<file path="src/rtl/ram_param_pkg.sv">
// Shared types and constants for the parametrised scratch RAM.
// Holds the clear FSM state enum, default sizes and the parity helper.
package ram_param_pkg;

  localparam int DEF_DATA_W = 16;
  localparam int DEF_ADDR_W = 6;
  localparam int DEF_DEPTH  = 64;
  localparam int PAR_MAX_W  = 64;

  typedef enum logic {
    ST_IDLE  = 1'b0,
    ST_CLEAR = 1'b1
  } state_t;

  // Even-parity bit: makes the XOR of data plus bit zero.
  function automatic logic parity(
    input logic [PAR_MAX_W-1:0] d
  );
    return ^d;
  endfunction

endpackage

</file>
<file path="src/rtl/ram_param_clr_seq.sv">
// Clear sequencer: walks every word once after reset or on clr.
// Ports: clk, rst_n, clr in; clr_we, clr_addr, busy out.
module ram_param_clr_seq
  import ram_param_pkg::*;
#(
  parameter int ADDR_W = DEF_ADDR_W,
  parameter int DEPTH  = DEF_DEPTH
) (
  input  logic              clk,
  input  logic              rst_n,
  input  logic              clr,
  output logic              clr_we,
  output logic [ADDR_W-1:0] clr_addr,
  output logic              busy
);

  localparam logic [ADDR_W-1:0] LAST =
    ADDR_W'(DEPTH - 1);

  state_t            state, state_nx;
  logic [ADDR_W-1:0] cnt, cnt_nx;

  always_ff @(posedge clk or negedge rst_n) begin
    if (!rst_n) begin
      state <= ST_CLEAR;
      cnt   <= '0;
    end else begin
      state <= state_nx;
      cnt   <= cnt_nx;
    end
  end

  always_comb begin
    state_nx = state;
    cnt_nx   = cnt;
    unique case (state)
      ST_CLEAR: begin
        if (cnt == LAST) begin
          state_nx = ST_IDLE;
          cnt_nx   = '0;
        end else begin
          cnt_nx = cnt + 1'b1;
        end
      end
      ST_IDLE: begin
        if (clr) begin
          state_nx = ST_CLEAR;
          cnt_nx   = '0;
        end
      end
      default: begin
        state_nx = ST_CLEAR;
        cnt_nx   = '0;
      end
    endcase
  end

  assign busy     = (state == ST_CLEAR);
  assign clr_we   = busy;
  assign clr_addr = cnt;

endmodule

</file>
<file path="src/rtl/ram_param.sv">
// Single-port sync RAM, registered read, hardware clear after reset/clr.
// Ports: clk rst_n clr en we addr wdata -> rdata rvalid oor busy [perr].
// Optional macro RAM_PARITY_EN adds per-word even parity and perr.
module ram_param
  import ram_param_pkg::*;
#(
  parameter int DATA_W = DEF_DATA_W,
  parameter int ADDR_W = DEF_ADDR_W,
  parameter int DEPTH  = DEF_DEPTH
) (
  input  logic              clk,
  input  logic              rst_n,
  input  logic              clr,
  input  logic              en,
  input  logic              we,
  input  logic [ADDR_W-1:0] addr,
  input  logic [DATA_W-1:0] wdata,
  output logic [DATA_W-1:0] rdata,
  output logic              rvalid,
  output logic              oor,
  output logic              busy
`ifdef RAM_PARITY_EN
  ,
  output logic              perr
`endif
);

`ifdef RAM_PARITY_EN
  localparam int MW = DATA_W + 1;
`else
  localparam int MW = DATA_W;
`endif

  localparam logic [ADDR_W:0] DEPTH_V =
    (ADDR_W+1)'(DEPTH);

  logic              clr_we;
  logic [ADDR_W-1:0] clr_addr;
  logic [MW-1:0]     mem [DEPTH];
  logic [MW-1:0]     wword;
  logic [MW-1:0]     rword;
  logic              inr;
  logic              acc;
  logic              rd;

  ram_param_clr_seq #(
    .ADDR_W (ADDR_W),
    .DEPTH  (DEPTH)
  ) u_seq (
    .clk      (clk),
    .rst_n    (rst_n),
    .clr      (clr),
    .clr_we   (clr_we),
    .clr_addr (clr_addr),
    .busy     (busy)
  );

  assign inr = ({1'b0, addr} < DEPTH_V);
  assign acc = en && !busy;
  assign rd  = acc && !we;

`ifdef RAM_PARITY_EN
  assign wword = {parity(PAR_MAX_W'(wdata)), wdata};
`else
  assign wword = wdata;
`endif

  assign rword = mem[addr];

  // Storage has no reset; the clear walk defines it.
  always_ff @(posedge clk) begin
    if (clr_we)
      mem[clr_addr] <= '0;
    else if (acc && we && inr)
      mem[addr] <= wword;
  end

  always_ff @(posedge clk or negedge rst_n) begin
    if (!rst_n) begin
      rdata  <= '0;
      rvalid <= 1'b0;
      oor    <= 1'b0;
    end else begin
      rvalid <= rd;
      oor    <= acc && !inr;
      if (rd)
        rdata <= inr ? rword[DATA_W-1:0] : '0;
    end
  end

`ifdef RAM_PARITY_EN
  always_ff @(posedge clk or negedge rst_n) begin
    if (!rst_n)
      perr <= 1'b0;
    else
      perr <= rd && inr &&
        (parity(PAR_MAX_W'(rword[DATA_W-1:0]))
         != rword[DATA_W]);
  end
`endif

endmodule

</file>
<file path="config.mk">
export PLATFORM = asap7
export DESIGN_NAME = ram_param
export DESIGN_NICKNAME = d
export VERILOG_FILES = /design/src/rtl/ram_param_pkg.sv /design/src/rtl/ram_param_clr_seq.sv /design/src/rtl/ram_param.sv
export SDC_FILE = /design/constraint.sdc
export NUM_CORES = 1
export LEC_CHECK = 0
export BUFFER_PORTS_ARGS = -buffer_cell BUFx2_ASAP7_75t_R
export CAP_MARGIN = 25
export CELL_PAD_IN_SITES_DETAIL_PLACEMENT = 2
export CELL_PAD_IN_SITES_GLOBAL_PLACEMENT = 2
export CORE_AREA = 1 1 44.7 44.9
export CORNER = WC
export DETAILED_ROUTE_END_ITERATION = 6
export DIE_AREA = 0 0 45.7 45.9
export GPL_ROUTABILITY_DRIVEN = 0
export MAX_ROUTING_LAYER = M5
export PLACE_DENSITY = 0.87
export SLEW_MARGIN = 20
export SYNTH_ARGS = -nofsm -noshare
export SYNTH_HDL_FRONTEND = slang
export SYNTH_HIERARCHICAL = 1
export SYNTH_MINIMUM_KEEP_SIZE = 0
export SYNTH_SLANG_ARGS = --single-unit
</file>
<file path="constraint.sdc">
# times in ps, capacitances in fF
create_clock -name clk -period 630 [get_ports clk]
set_input_delay 94.5 -clock clk [delete_from_list [all_inputs] [get_ports clk]]
set_output_delay 94.5 -clock clk [all_outputs]
set_load 5 [all_outputs]
</file>
Word-level counts from Yosys, hierarchy flattened. Memory sizes are Yosys's and may differ from the RTL's. A register that Yosys moved wholly into a read port is not among the register bits. Cells that the tools add are included.

Register bits after elaboration: 8. Memory bits (writable): 1024. Input bits: 27. Output and inout bits: 19. Word-level logic and storage cells: 29. Memories kept: 1.

Memories: mem (depth 64, width 16, read ports 1, clocked after Yosys merged registers in 1, write ports 1, line ram_param.sv:39) `logic [MW-1:0] mem [DEPTH];`.

Add/sub/neg operators: 1. Equal/unequal tests: 2. Muxes and demuxes: 14. Bitwise operators: 1. Reductions and logical operators: 7.

Operators with widths (number): $mux 6 (3); $mux 16 (1); $reduce_or 16->1 (1); $pmux 6 s2 (1); $mux 1 (8); $add 6x1->6 const B (1); $eq 6x6->1 const B (1); $logic_and 1x1->1 (3); $logic_not 1->1 (3); $ne 2x2->1 const B (1); $pmux 1 s2 (1); $not 1->1 (1).

Depth between registers and ports, before layout. Gate-level depths: netlist (run 1).

Word-level depth: 8. Mapped depth: 12. Mapped depth without buffers: 7.

Modules after synthesis. The synthesis (run 1) kept the hierarchy.

Modules (own cells, without submodules): ram_param (times used 1, cells an instance 5601, area an instance 734.715 µm², seq. area each 305.043 µm²); ram_param_clr_seq (times used 1, cells an instance 38, area an instance 5.351 µm², seq. area each 2.654 µm²).

Worst setup path after synthesis (run 1). No wires, ideal clock.

Path kind: reg-to-reg. Start: register u_seq.state (netlist: u_seq/busy). End: memory mem[48][15] in the netlist's numbering. Setup time: 28.3 ps. Arrival: 650.9 ps. Data required time: 601.7 ps. Setup slack: -49.2 ps. Cell stages (with the launch flop): 12. Buffers on the path: 4. Cells stage by stage: DFFASRHQNx1 INVx1 BUFx2 INVx1 AND5x1 AO221x1 BUFx3 OR5x1 BUFx3 BUFx6f NAND2x1 OA21x2.

Word-level cells in the longest chain between the ends: 8. Elaborated cells between the ends (all ways): 12. Those cells by class: 8 x mux; 4 x reduce/logical.

Ends and longest elaborated chain: from (decl) (line ram_param_clr_seq.sv:20) `state_t state, state_nx;`; from (signal assigned) (line ram_param_clr_seq.sv:28) `state <= state_nx;`; $logic_not 1->1 (line ram_param.sv:59) `assign acc = en && !busy;`; $logic_and 1x1->1 (line ram_param.sv:59); $logic_and 1x1->1 (line ram_param.sv:74) `else if (acc && we && inr)`; $mux 1 (line ram_param.sv:74); $mux 1 (line ram_param.sv:72) `if (clr_we)`; $mux 1 (not written as such) (line ram_param.sv:75) `mem[addr] <= wword;`; $reduce_or 16->1 (no source line); $mux 16 (no source line), or another cell as far along; to (decl) (line ram_param.sv:39).

Parallel ways exist; a longest one is shown, timed or not.

Worst setup path in the final report (run 1).
Start: register u_seq.state (netlist: u_seq/busy). End: memory mem[14][6] in the netlist's numbering.

The elaborated chain is that of the path after synthesis.

==> summary.md, run 1 <==
| Metric | Value |
|---|---|
| Warnings, synthesis | `33` |
| Post-synthesis share of cell area spent on and, or, nand and nor gates | `around 20%` |
| Cell breakdown of the critical path | `INVx3 -> INVx1 -> AND5x1 -> AO21x1 -> AND3x1 -> BUFx6f -> BUFx2 -> AND3x1 -> AO21x1` |
| Leading post-synthesis cells by cell area | `DFFHQNx1_ASAP7_75t_R 40%, NAND2x1_ASAP7_75t_R 7.3%, AOI21x1_ASAP7_75t_R 6.2%, AND3x1_ASAP7_75t_R 5.8%, OA21x2_ASAP7_75t_R 5.7%` |
| Max Freq | `approximately 1600 MHz` |
| Die Footprint | `between 2000 and 2500 µm²` |
| Fin crit share | `approximately 99%` |
| Min-delay src | `clr` |
| RR Startpoint | `u_seq/busy` |
| Standby leakage power | `9410 nW` |
| Buffer type at the clock tree root | `BUFx16f_ASAP7_75t_R` |
| Synthesized netlist cell count | `5639` |
| Placement Setup Slack | `4.05 ps` |
| Total global-route track usage | `15.4%` |
| Setup violations, final | `0` |
| Instance area after placement | `738 µm²` |
| Post-route design area | `about 770 µm²` |
| Required time at the endpoint of the critical path | `736 ps` |
| Number of port buffers | `44` |
| Average detailed-routed wire length per instance | `~3.6 µm` |
| Floorplan Core Area | `1910 µm²` |
| Level count of the clock H-tree | `2` |
| Insertion delay to the later sink of the worst-skew pair | `between 100 and 150 ps` |
| Highest-utilization routing layer at the global route stage | `M2` |
| Count of fill cells added during filler insertion | `~11000` |
| Final worst setup slack | `3.90 ps` |
| Synth area leader | `DFFHQNx1_ASAP7_75t_R` |
| Nets | `5508` |
| Worst-Margin Slew | `around 250 ps` |
| Launch point of the worst path | `u_seq/busy` |
| Summed instance area of the synthesized netlist | `about 740 µm²` |
| Drt pass-1 iters | `6` |
| Dominant combinational cell family by area after synthesis | `compound AO/OA/AOI/OAI gates` |
| Count of maximum capacitance violations | `0` |
| Count of unresolved DRC violations after routing | `0` |
| Worst min-delay path category | `in -> reg` |
| Sum of overflow across all layers after global routing | `0` |
| TritonCTS clock tree | `built` |
| Compound-cell area share of the yosys netlist | `28.9%` |
| Clock slew seen by the registers of the worst setup and hold paths | `24 ps` |
| Pins Over Slew Limit | `0` |
| Number of library cell types mapped by synthesis | `41` |
| Number of inserted diodes | `0` |
| M2 layer usage reported by global route | `28.2%` |
| Fraction of final layout cells sized beyond drive strength 1 | `27.4%` |
| Routed Antenna Nets | `0` |
| Worst vdd ir | `between 3000 and 4000 µV` |
| Post-synthesis sequential area ratio | `between 40% and 50%` |
| Final critical path time including I/O delays and setup | `between 600 and 700 ps` |
| Critical path class | `reg -> reg` |
| Synth top area share | `approximately two fifths` |
| Crit path launch type | `flop` |
| Vias | `53400` |
| Endpoint class of the critical path | `flop` |
| Via density | `8.99` |
| Pwr Density | `8090 nW/µm²` |
| Largest driver fanout on the critical path | `25` |
| Unrepaired setup endpoints after global routing | `true` |
| DRC marker count from the first detailed-route iteration | `1384` |
| Mean post-synth cell area | `0.131 µm²` |
| HPWL after DPL | `14200 µm` |
| Critical-path top delay cell | `DFFASRHQNx1_ASAP7_75t_R` |
| Leading cell types in the layout, fill and taps excluded | `1024 x DFFHQNx1_ASAP7_75t_R, 617 x NAND2x1_ASAP7_75t_R, 490 x AND3x1_ASAP7_75t_R` |
| Xor/xnor cell area share of the yosys netlist | `0%` |
| Post-synthesis register bit count | `1048` |
| Die Ht | `roughly 46 µm` |
| Top-Level Pins | `46` |
| Clock sink total | `1048` |
| Arr. time, crit path | `732 ps` |
| Most common cell after layout, fill and taps aside | `DFFHQNx1_ASAP7_75t_R` |
| Number of buffers and inverters on the critical path | `4` |
| Via count of the first global-routing pass | `49000` |
| Final-report hold violation count | `0` |
| Clock buffers created by TritonCTS | `59` |
| Worst slew margin | `22.9%` |
| Post-Route WL | `about 21000 µm` |
| Global routing M4 resource utilization | `2.13%` |
| Longest individual stage delay on the worst path | `98 ps` |
| Status | `finished, final reports clean` |
| Syn-to-layout area delta | `4.68%` |
| Global Route M3 Usage | `25.4%` |
| Effective utilization at floorplan | `between 30% and 40%` |
| Max Buffers Root-to-Sink | `3` |
| Wire length of the first global-routing pass | `30800 µm` |
| Worst clock skew | `17.5 ps` |
| Overall die width | `approximately 46 µm` |
| Arithmetic-cell share of the synthesized area counting full adders, half adders and majority gates | `0%` |
| Kind of cell with the highest combined delay on the critical path | `simple AND/OR/NAND/NOR gates` |
| Std-Cell Rows | `between 150 and 200` |
| Largest net degree at the start of global routing | `59` |
==> per-stage QoR <==
stage                     TNS (ps)  utilization (%)  hold slack [ps]  total power, mW  cells
after global placement           0             38.7             76.4             4.71   5820
after global routing         -12.4             40.6             7.88             6.42   5938
after floorplan                  0                -             51.7             4.49   5661
after CTS                        0             40.6             1.53             6.25   5933
after detailed placement         0             38.7             77.6             4.76   5820
final                            0             40.6             17.2             6.27   5938
==> sequential cells by signal, indices dropped and copies added (netlist names) <==
register,count
rvalid,1
rdata,16
mem,1024
u_seq/clr_addr,6
u_seq/busy,1
==> layer usage <==
metal  up-vias  routed length (µm)
M7           -                   0
M3        3150               10800
M4         218                2220
M2       31100                8020
M5           0                 382
M1       18900                   -
M6           0                   0
==> path summary, 6_finish.rpt <==
path | endpoint | slack (ps) | cells after the start
worst max-delay path | mem[14][6] | 4 | 9
worst min-delay path | u_seq/clr_addr[2] | 17 | 3
worst max register to register | mem[14][6] | 4 | 9
worst min register to register | mem[60][0] | 77 | 1
max in group asynchronous | u_seq/busy | 503 | 2
min in group asynchronous | u_seq/clr_addr[5] | 22 | 2
==> where the power goes <==
group | switching (mW) | internal (mW) | total (mW) | leakage, nW
registers | 0.409 | 2.50 | 2.91 | 3150
clock network | 0.580 | 0.947 | 1.53 | 772
logic | 0.908 | 0.914 | 1.83 | 5490
==> area by class of cell <==
type                            instances  area [µm²]  area share [%]
Clock buffer                           98        33.7            4.35
Tie cell                               25        1.09           0.141
Multi-Input combinational cell       3612         365            47.1
Timing Repair Buffer                  368        36.9            4.77
Tap cell                              406        11.8            1.53
Clock inverter                         14        2.19           0.282
Inverter                              367        16.3            2.11
Sequential cell                      1048         308            39.7
==> synth_stat cells (all sizes together) <==
cell type / n
OA31: 1
NOR2: 279
AND3: 494
AO31: 2
AO21: 465
TIELO: 1
AND2: 36
OAI21: 149
OA211: 302
OA222: 3
DFFASRHQN: 24
AOI211: 16
TIEHI: 2
AOI21: 395
OA22: 8
INV: 367
AND4: 1
BUF: 609
OA221: 46
OR3: 48
AO221: 110
OR5: 34
NOR3: 1
OA21: 416
DFFHQN: 1024
OR2: 167
AND5: 5
OR4: 7
NAND2: 627
==> cell families after synthesis <==
| logic type | count (synthesis) |
|---|---|
| flops | 1048 |
| buf+inv | 976 |
| simple gates | 1699 |
| other cells | 3 |
| compound gates | 1913 |
==> what timing repair did <==
| item | in CTS | in global routing |
|---|---|---|
| hold endpoints to repair | 23 | 0 |
| setup buffers | 0 | 5 |
| hold buffers | 1 | 0 |
| setup endpoints to repair | 0 | 62 |
| resized for setup | 0 | 5 |
==> worst min-delay path, stage by stage <==
cell and delay, ps:
BUFx2_ASAP7_75t_R 31, NAND2x1_ASAP7_75t_R 22, AND3x1_ASAP7_75t_R 26
Note: power is estimated with default switching activity, not from simulation.
==> inputs of run 2 (changes only) <==
Settings changed: ABC_AREA from default to 1, CORE_AREA 1 1 44.7 44.9 to 1 1 46.8 47, DIE_AREA 0 0 45.7 45.9 to 0 0 47.8 48, SYNTH_HIERARCHICAL 1 to default, SYNTH_MINIMUM_KEEP_SIZE 0 to default.
==> run 2 against run 1 <==
  * Fmax fell by 0.36%
  * Sequential share of layout area fell by 4.4 points
  * Register-to-register slack got worse by 2 ps
  * Critical path depth rose by 2
  * Count of clock-buffer cells in the layout fell by 5
  * Setup slack got worse by 2.3 ps
  * Critical endpoint is now mem[47][5]
  * Largest cell class unchanged
  * Highest routed layer unchanged
==> summary.md, run 2 <==
| Metric | Value |
|---|---|
| Critical-path top delay cell | `DFFASRHQNx1_ASAP7_75t_R` |
| Syn-to-layout area delta | `4.57%` |
| Mean post-synth cell area | `0.141 µm² (+7.5%)` |
| TritonCTS clock tree | `built` |
| Effective utilization at floorplan | `39.7% (+0.87 points)` |
| Max Freq | `1590 MHz (-0.36%)` |
| Number of inserted diodes | `0 (unchanged)` |
| Final Hold Slack | `20.8 ps (+3.56 ps)` |
| Count of fill cells added during filler insertion | `11400 (+5.9%)` |
| Routed Antenna Nets | `0 (unchanged)` |
| Arr. time, crit path | `732 ps (about the same)` |
| Critical path class | `reg -> reg` |
| Average detailed-routed wire length per instance | `3.47 µm (-3.9%)` |
| Async SR Flop Fraction | `2.29% (unchanged)` |
| Placement Setup Slack | `-24.7 ps (-28.8 ps)` |
| Vias | `54500 (+2.1%)` |
| Number of library cell types mapped by synthesis | `30 (-27%)` |
| Required time at the endpoint of the critical path | `734 ps (-2 ps)` |
| Most common cell in the netlist | `OAI21x1_ASAP7_75t_R` |
| Register with the most flip-flops | `mem` |
| Count of unresolved DRC violations after routing | `0 (unchanged)` |
| Die Footprint | `2290 µm² (+9.4%)` |
| Longest individual stage delay on the worst path | `98 ps (about the same)` |
| Worst vdd ir | `3420 µV (+12%)` |
| Post-Route WL | `21800 µm (+1.5%)` |
| Via count of the first global-routing pass | `50600 (+3.2%)` |
| Clock buffers created by TritonCTS | `59 (unchanged)` |
| Fin crit share | `99.7% (+0.36 points)` |
| DRC marker count from the first detailed-route iteration | `751 (-46%)` |
| Max FFs per register | `1024 (unchanged)` |
| Leading post-synthesis cells by cell area | `DFFHQNx1_ASAP7_75t_R 36%, OAI21x1_ASAP7_75t_R 22%, NAND3x1_ASAP7_75t_R 12%, AOI21x1_ASAP7_75t_R 5.3%, NAND2x1_ASAP7_75t_R 4.9%` |
| Synth area leader | `DFFHQNx1_ASAP7_75t_R` |
| Synthesized netlist cell count | `5899 (+4.6%)` |
| WHS Endpoint | `u_seq.busy` |
| Status | `finished, final reports clean` |
| Most common cell after layout, fill and taps aside | `OAI21x1_ASAP7_75t_R` |
| Pwr Density | `8480 nW/µm² (+4.8%)` |
| Endpoint class of the critical path | `flop` |
| Unrepaired setup endpoints after global routing | `true` |
| Std-Cell Rows | `170 (+4.9%)` |
| Number of cells in the finished layout apart from fillers | `6272 (+5.6%)` |
| Worst slew margin | `19.6% (-3.3 points)` |
| HPWL after DPL | `14800 µm (+3.5%)` |
| Placed instance count | `6147 (+5.6%)` |
| Pins Over Slew Limit | `0 (unchanged)` |
| Warnings, synthesis | `1 (-97%)` |
| Count of maximum capacitance violations | `0 (unchanged)` |
| Drt pass-1 iters | `7 (+1)` |
| Overall die width | `47.8 µm (+4.6%)` |
| Post-synthesis sequential area ratio | `37.0% (-4.6 points)` |
| Number of port buffers | `44 (unchanged)` |
| Top FF cell, synth | `DFFHQNx1_ASAP7_75t_R` |
| Synth top area share | `35.9% (-4.5 points)` |
| Worst r2r dst | `mem[47][5]` |
| Area used by multi-input combinational logic | `461 µm² (+26%)` |
| Post-synthesis register bit count | `1048 (unchanged)` |
| Max Buffers Root-to-Sink | `3 (unchanged)` |
| Top-Level Pins | `46 (unchanged)` |
| Reg2reg setup slack | `2 ps (-2 ps)` |
| Nets | `5825 (+5.8%)` |
| Final worst setup slack | `1.62 ps (-2.28 ps)` |
| Crit path launch type | `flop` |
| Total global-route track usage | `14.6% (-0.86 points)` |
| Level count of the clock H-tree | `2 (unchanged)` |
| Leading cell types in the layout, fill and taps excluded | `1590 x OAI21x1_ASAP7_75t_R, 1024 x DFFHQNx1_ASAP7_75t_R, 640 x NAND3x1_ASAP7_75t_R` |
| Hold Path Depth | `3 (unchanged)` |
| Die Ht | `48 µm (+4.6%)` |
| RR Startpoint | `u_seq.busy` |
| Floorplan Core Area | `2100 µm² (+10%)` |
| Via density | `8.69 (-3.3%)` |
| Largest driver fanout on the critical path | `27 (+8.0%)` |
| Insertion delay to the later sink of the worst-skew pair | `138 ps (+2 ps)` |
| Largest net degree at the start of global routing | `81 (+37%)` |
| Clock slew seen by the registers of the worst setup and hold paths | `23 ps (-2 ps)` |
| Ranking of synthesized cells by instance count | `1590 x OAI21x1_ASAP7_75t_R, 1024 x DFFHQNx1_ASAP7_75t_R, 640 x NAND3x1_ASAP7_75t_R` |
| Worst min-delay path category | `in -> reg` |
| R2R depth | `11 (+2)` |
| Setup violations, final | `0 (unchanged)` |
| Min-delay src | `clr` |
| Summed instance area of the synthesized netlist | `832 µm² (+12%)` |
| Standby leakage power | `9450 nW (+0.50%)` |
| Wire length of the first global-routing pass | `32000 µm (+3.8%)` |
| Worst-Margin Slew | `257 ps (+10.5 ps)` |
| Launch point of the worst path | `u_seq.busy` |
| Worst clock skew | `17.6 ps (+0.176 ps)` |
| Area taken by flip-flops and latches | `308 µm² (unchanged)` |
| Final-report hold violation count | `0 (unchanged)` |
| Cell breakdown of the critical path | `AND3x4 -> INVx2 -> BUFx2 -> OAI21x1 -> INVx2 -> BUFx3 -> AND3x1 -> BUFx6f -> BUFx5 -> NAND3x1 -> OAI21x1` |
| Clock sink total | `1048 (unchanged)` |
| Final critical path time including I/O delays and setup | `628 ps (+2.28 ps)` |
| Fraction of final layout cells sized beyond drive strength 1 | `17.9% (-9.5 points)` |
| Sum of overflow across all layers after global routing | `0 (unchanged)` |
| Buffer type at the clock tree root | `BUFx16f_ASAP7_75t_R` |
## run 2: area by class of cell
cell class	instances	area share, %
Multi-Input combinational cell	3993	52.9
Sequential cell	1048	35.4
Timing Repair Buffer	423	5.06
Tap cell	426	1.43
Clock buffer	93	3.61
Clock inverter	16	0.226
Inverter	248	1.29
Tie cell	25	0.126
## run 2: critical path, delay by kind of cell, from the launching register on
family                 cells  cell delay, ps
AOI/OAI and AO/OA          2              42
and+or+nand+nor            3             141
DFF                        1              98
buffers and inverters      6             288
## run 2: per-stage QoR
| stage | utilization, % | power (mW) | TNS [ps] | area [µm²] |
|---|---|---|---|---|
| 2_1_floorplan | - | 5.55 | 0 | 833 |
| 3_3_place_gp | 39.8 | 5.87 | -263 | 835 |
| 3_5_place_dp | 39.8 | 5.95 | -883 | 835 |
| 4_1_cts | 41.4 | 7.38 | 0 | 870 |
| 5_1_grt | 41.5 | 7.58 | -136 | 870 |
| 6_report | 41.5 | 7.38 | 0 | 870 |
## run 2: how the worst max path moves through the flow
stage	end	slack, ps	depth (start not counted)
finish	mem[47][5]	2	11
global route	mem[44][5]	-8	11
CTS	mem[63][7]	2	10
detailed placement	mem[35][15]	-25	13
global placement	mem[35][15]	-19	13
floorplan	mem[13][14]	100	13
## run 2: kinds of logic (layout without fill, tap and decap cells)
logic type,after synthesis,in the layout,synth area share [%]
compound gates,2301,2301,31.5
simple gates,1692,1692,23.8
flops,1048,1048,37.0
buf+inv,856,780,7.70
other cells,2,25,0.0105
## run 2: power by group
part / switching, mW / total (mW) / internal [mW]
combinational: 1.41 / 2.32 / 0.905
sequential: 0.612 / 3.60 / 2.98
clock: 0.580 / 1.46 / 0.882
total: 2.60 / 7.38 / 4.77
## run 2: layer usage
layer / wire [µm] / part of all wire, % / vias to the layer above / GRT usage [%]
M3: 11200 / 51 / 2165 / 24.1
M7: 0 / 0 / - / -
M1: - / - / 19600 / -
M5: 256 / 1.2 / 0 / 1.03
M6: 0 / 0 / 0 / -
M4: 1590 / 7.3 / 150 / 1.63
M2: 8720 / 40 / 32600 / 27.3
## run 2: timing repair
item | in CTS | in global routing
setup buffers | 6 | 2
gates cloned | 0 | 0
hold buffers | 6 | 0
hold endpoints to repair | 25 | 0
gates resized for setup | 0 | 6
pin swaps | 2 | 1
endpoints found under the setup margin | 19 | 112
==> inputs of run 3 (changes only) <==
Settings changed: ABC_AREA 1 to default, CORE_AREA 1 1 46.8 47 to 1 1 44.2 44.4, DIE_AREA 0 0 47.8 48 to 0 0 45.2 45.4.
==> run 3 against run 2 <==
  * Synthesized cell count shrank 5.4%
  * Clock skew rose by 4.5 ps
  * Cell area fell by 13%
==> summary.md, run 3 <==
| Metric | Value |
|---|---|
| Launch point of the worst path | `u_seq.busy` |
| HPWL after DPL | `13000 µm (-12%)` |
| Post-Route WL | `19700 µm (-9.6%)` |
| Drt pass-1 iters | `4 (-3)` |
| Max Freq | `1620 MHz (+2.1%)` |
| Status | `finished, final reports clean` |
| Most common cell in the netlist | `DFFHQNx1_ASAP7_75t_R` |
| Routed Antenna Nets | `0 (unchanged)` |
| Buffer type at the clock tree root | `BUFx16f_ASAP7_75t_R` |
| Fin crit share | `97.7% (-2.1 points)` |
| Leading post-synthesis cells by cell area | `DFFHQNx1_ASAP7_75t_R 41%, NAND2x1_ASAP7_75t_R 12%, OA21x2_ASAP7_75t_R 11%, AO21x1_ASAP7_75t_R 5.5%, OA211x2_ASAP7_75t_R 4.9%` |
| Total global-route track usage | `14.5% (-0.059 points)` |
| Warnings, synthesis | `1 (unchanged)` |
| Die Footprint | `2050 µm² (-11%)` |
| Die Ht | `45.4 µm (-5.4%)` |
| Overall die width | `45.2 µm (-5.4%)` |
| Average detailed-routed wire length per instance | `3.35 µm (-3.5%)` |
| Synth area leader | `DFFHQNx1_ASAP7_75t_R` |
| Required time at the endpoint of the critical path | `747 ps (+13 ps)` |
| Pwr Density | `6460 nW/µm² (-24%)` |
| Async SR Flop Fraction | `2.29% (unchanged)` |
| Via count of the first global-routing pass | `47700 (-5.7%)` |
| Insertion delay to the later sink of the worst-skew pair | `139 ps (+2 ps)` |
| Placement Setup Slack | `11.4 ps (+36.1 ps)` |
| Fraction of final layout cells sized beyond drive strength 1 | `32.7% (+15 points)` |
| Max Buffers Root-to-Sink | `3 (unchanged)` |
| Critical path endpoint | `mem[62][7]` |
| Synth top area share | `41.3% (+5.4 points)` |
| Floorplan Core Area | `1860 µm² (-11%)` |
| Std-Cell Rows | `160 (-5.9%)` |
| Unrepaired setup endpoints after global routing | `false` |
| Clock buffers created by TritonCTS | `60 (+1.7%)` |
| Count of maximum capacitance violations | `0 (unchanged)` |
| Pins Over Slew Limit | `0 (unchanged)` |
| Effective utilization at floorplan | `38.8% (-0.84 points)` |
| Count of fill cells added during filler insertion | `10600 (-6.7%)` |
| Final setup TNS | `0 ps (unchanged)` |
| Register with the most flip-flops | `mem` |
| Max FFs per register | `1024 (unchanged)` |
| Number of inserted diodes | `0 (unchanged)` |
| Via density | `8.62 (-0.82%)` |
| Mean post-synth cell area | `0.130 µm² (-8.1%)` |
| Number of port buffers | `44 (unchanged)` |
| Syn-to-layout area delta | `4.84%` |
| Buffer count from post-CTS setup fixing | `0 (-6)` |
| Worst min-delay path category | `in -> async` |
| Worst r2r dst | `mem[62][7]` |
| Summed instance area of the synthesized netlist | `723 µm² (-13%)` |
| Crit path launch type | `flop` |
| Largest driver fanout on the critical path | `36 (+33%)` |
| Worst clock skew | `22.1 ps (+4.48 ps)` |
| DRC marker count from the first detailed-route iteration | `1344 (+79%)` |
| Setup violations, final | `0 (unchanged)` |
| Worst slew margin | `23.2% (+3.6 points)` |
| Number of library cell types mapped by synthesis | `45 (+50%)` |
| Post-layout power | `4.90 mW (-34%)` |
| Post-synthesis register bit count | `1048 (unchanged)` |
| Clock slew seen by the registers of the worst setup and hold paths | `24 ps (about the same)` |
| Top-Level Pins | `46 (unchanged)` |
| Synthesized netlist cell count | `5581 (-5.4%)` |
| Leading cell types in the layout, fill and taps excluded | `1024 x DFFHQNx1_ASAP7_75t_R, 1020 x NAND2x1_ASAP7_75t_R, 793 x OA21x2_ASAP7_75t_R` |
| Endpoint class of the critical path | `flop` |
| Final worst setup slack | `14.6 ps (+13.0 ps)` |
| RR Startpoint | `u_seq.busy` |
| Critical path class | `reg -> reg` |
| Top FF cell, synth | `DFFHQNx1_ASAP7_75t_R` |
| Most common cell after layout, fill and taps aside | `DFFHQNx1_ASAP7_75t_R` |
| Level count of the clock H-tree | `2 (unchanged)` |
| R2R depth | `9 (-2)` |
| Area taken by flip-flops and latches | `308 µm² (unchanged)` |
| Vias | `50700 (-7.0%)` |
| Final-report hold violation count | `0 (unchanged)` |
| Largest net degree at the start of global routing | `89 (+9.9%)` |
| Count of unresolved DRC violations after routing | `0 (unchanged)` |
| Wire length of the first global-routing pass | `28800 µm (-9.9%)` |
| Final critical path time including I/O delays and setup | `615 ps (-13.0 ps)` |
| Ranking of synthesized cells by instance count | `1024 x DFFHQNx1_ASAP7_75t_R, 1020 x NAND2x1_ASAP7_75t_R, 793 x OA21x2_ASAP7_75t_R` |
| Worst vdd ir | `4020 µV (+18%)` |
| Sum of overflow across all layers after global routing | `0 (unchanged)` |
| Clock sink total | `1048 (unchanged)` |
| Post-synthesis sequential area ratio | `42.5% (+5.6 points)` |
| TritonCTS clock tree | `built` |
| Arr. time, crit path | `733 ps (about the same)` |
| Nets | `5459 (-6.3%)` |
| Reg2reg setup slack | `15 ps (+13 ps)` |
| Area used by multi-input combinational logic | `355 µm² (-23%)` |
| Worst-Margin Slew | `246 ps (-11.5 ps)` |
| Standby leakage power | `10200 nW (+7.9%)` |
run 3: worst max-delay path, stage by stage, from the launching register on:
cell and delay (ps):
DFFASRHQNx1_ASAP7_75t_R 103, BUFx3_ASAP7_75t_R 58, AND4x1_ASAP7_75t_R 65, AO21x1_ASAP7_75t_R 46
AND3x1_ASAP7_75t_R 52, BUFx6f_ASAP7_75t_R 39, BUFx6f_ASAP7_75t_R 55, NAND2x1_ASAP7_75t_R 44
BUFx3_ASAP7_75t_R 60, AO21x1_ASAP7_75t_R 42
run 3: routing by layer:
layer | track usage [%] | share of wire (%) | wire length (µm) | up-vias
M1 | - | - | - | 18500
M2 | 26.8 | 39 | 7770 | 29700
M3 | 24.3 | 51 | 9990 | 2277
M4 | 1.56 | 8.4 | 1660 | 195
M5 | 1.16 | 1.3 | 260 | 0
M6 | - | 0 | 0 | 0
M7 | - | 0 | 0 | -
run 3: how the worst min path moves through the flow:
stage                     from           endpoint  slack, ps  depth (start not counted)
global placement    mem[59][6]         mem[59][6]         96                          2
CTS                        clr  u_seq.clr_addr[5]          1                          3
detailed placement  mem[62][8]         mem[62][8]         97                          2
global route             rst_n  u_seq.clr_addr[5]          8                          2
floorplan                rst_n         u_seq.busy         52                          0
finish                   rst_n  u_seq.clr_addr[5]         13                          2
run 3: metrics by stage:
step	instance area [µm²]	util, %	std cells	hold WS (ps)
finish	758	40.7	5880	13.0
floorplan	724	-	5604	51.7
global route	758	40.7	5880	7.53
detailed placement	724	38.9	5769	96.6
global placement	724	38.9	5769	95.8
CTS	758	40.7	5879	1.06
run 3: final cells by class:
class,instances,area share [%]
Tap cell,401,1.54
Clock buffer,97,4.20
Tie cell,25,0.144
Clock inverter,12,0.213
Inverter,380,2.22
Multi-Input combinational cell,3592,46.8
Timing Repair Buffer,325,4.29
Sequential cell,1048,40.6
run 3: logic make-up after synthesis:
group	count (synthesis)	share of synthesized area, %
AOI/OAI and AO/OA	1877	28.2
other	2	0.0121
buffers and inverters	939	8.37
DFF	1048	42.5
and+or+nand+nor	1713	20.8
xor gates and xnor gates	2	0.0443
run 3: timing repair:
item,CTS,global route
endpoints found under the hold margin,11,0
hold buffers,1,0
resized for setup,0,3
setup endpoints to repair,0,58
run 3: power by group:
part	switching, mW	leakage [nW]	internal, mW
combinational	0.567	6610	0.628
clock	0.565	722	0.890
sequential	0.200	2880	2.04
total	1.33	10200	3.56
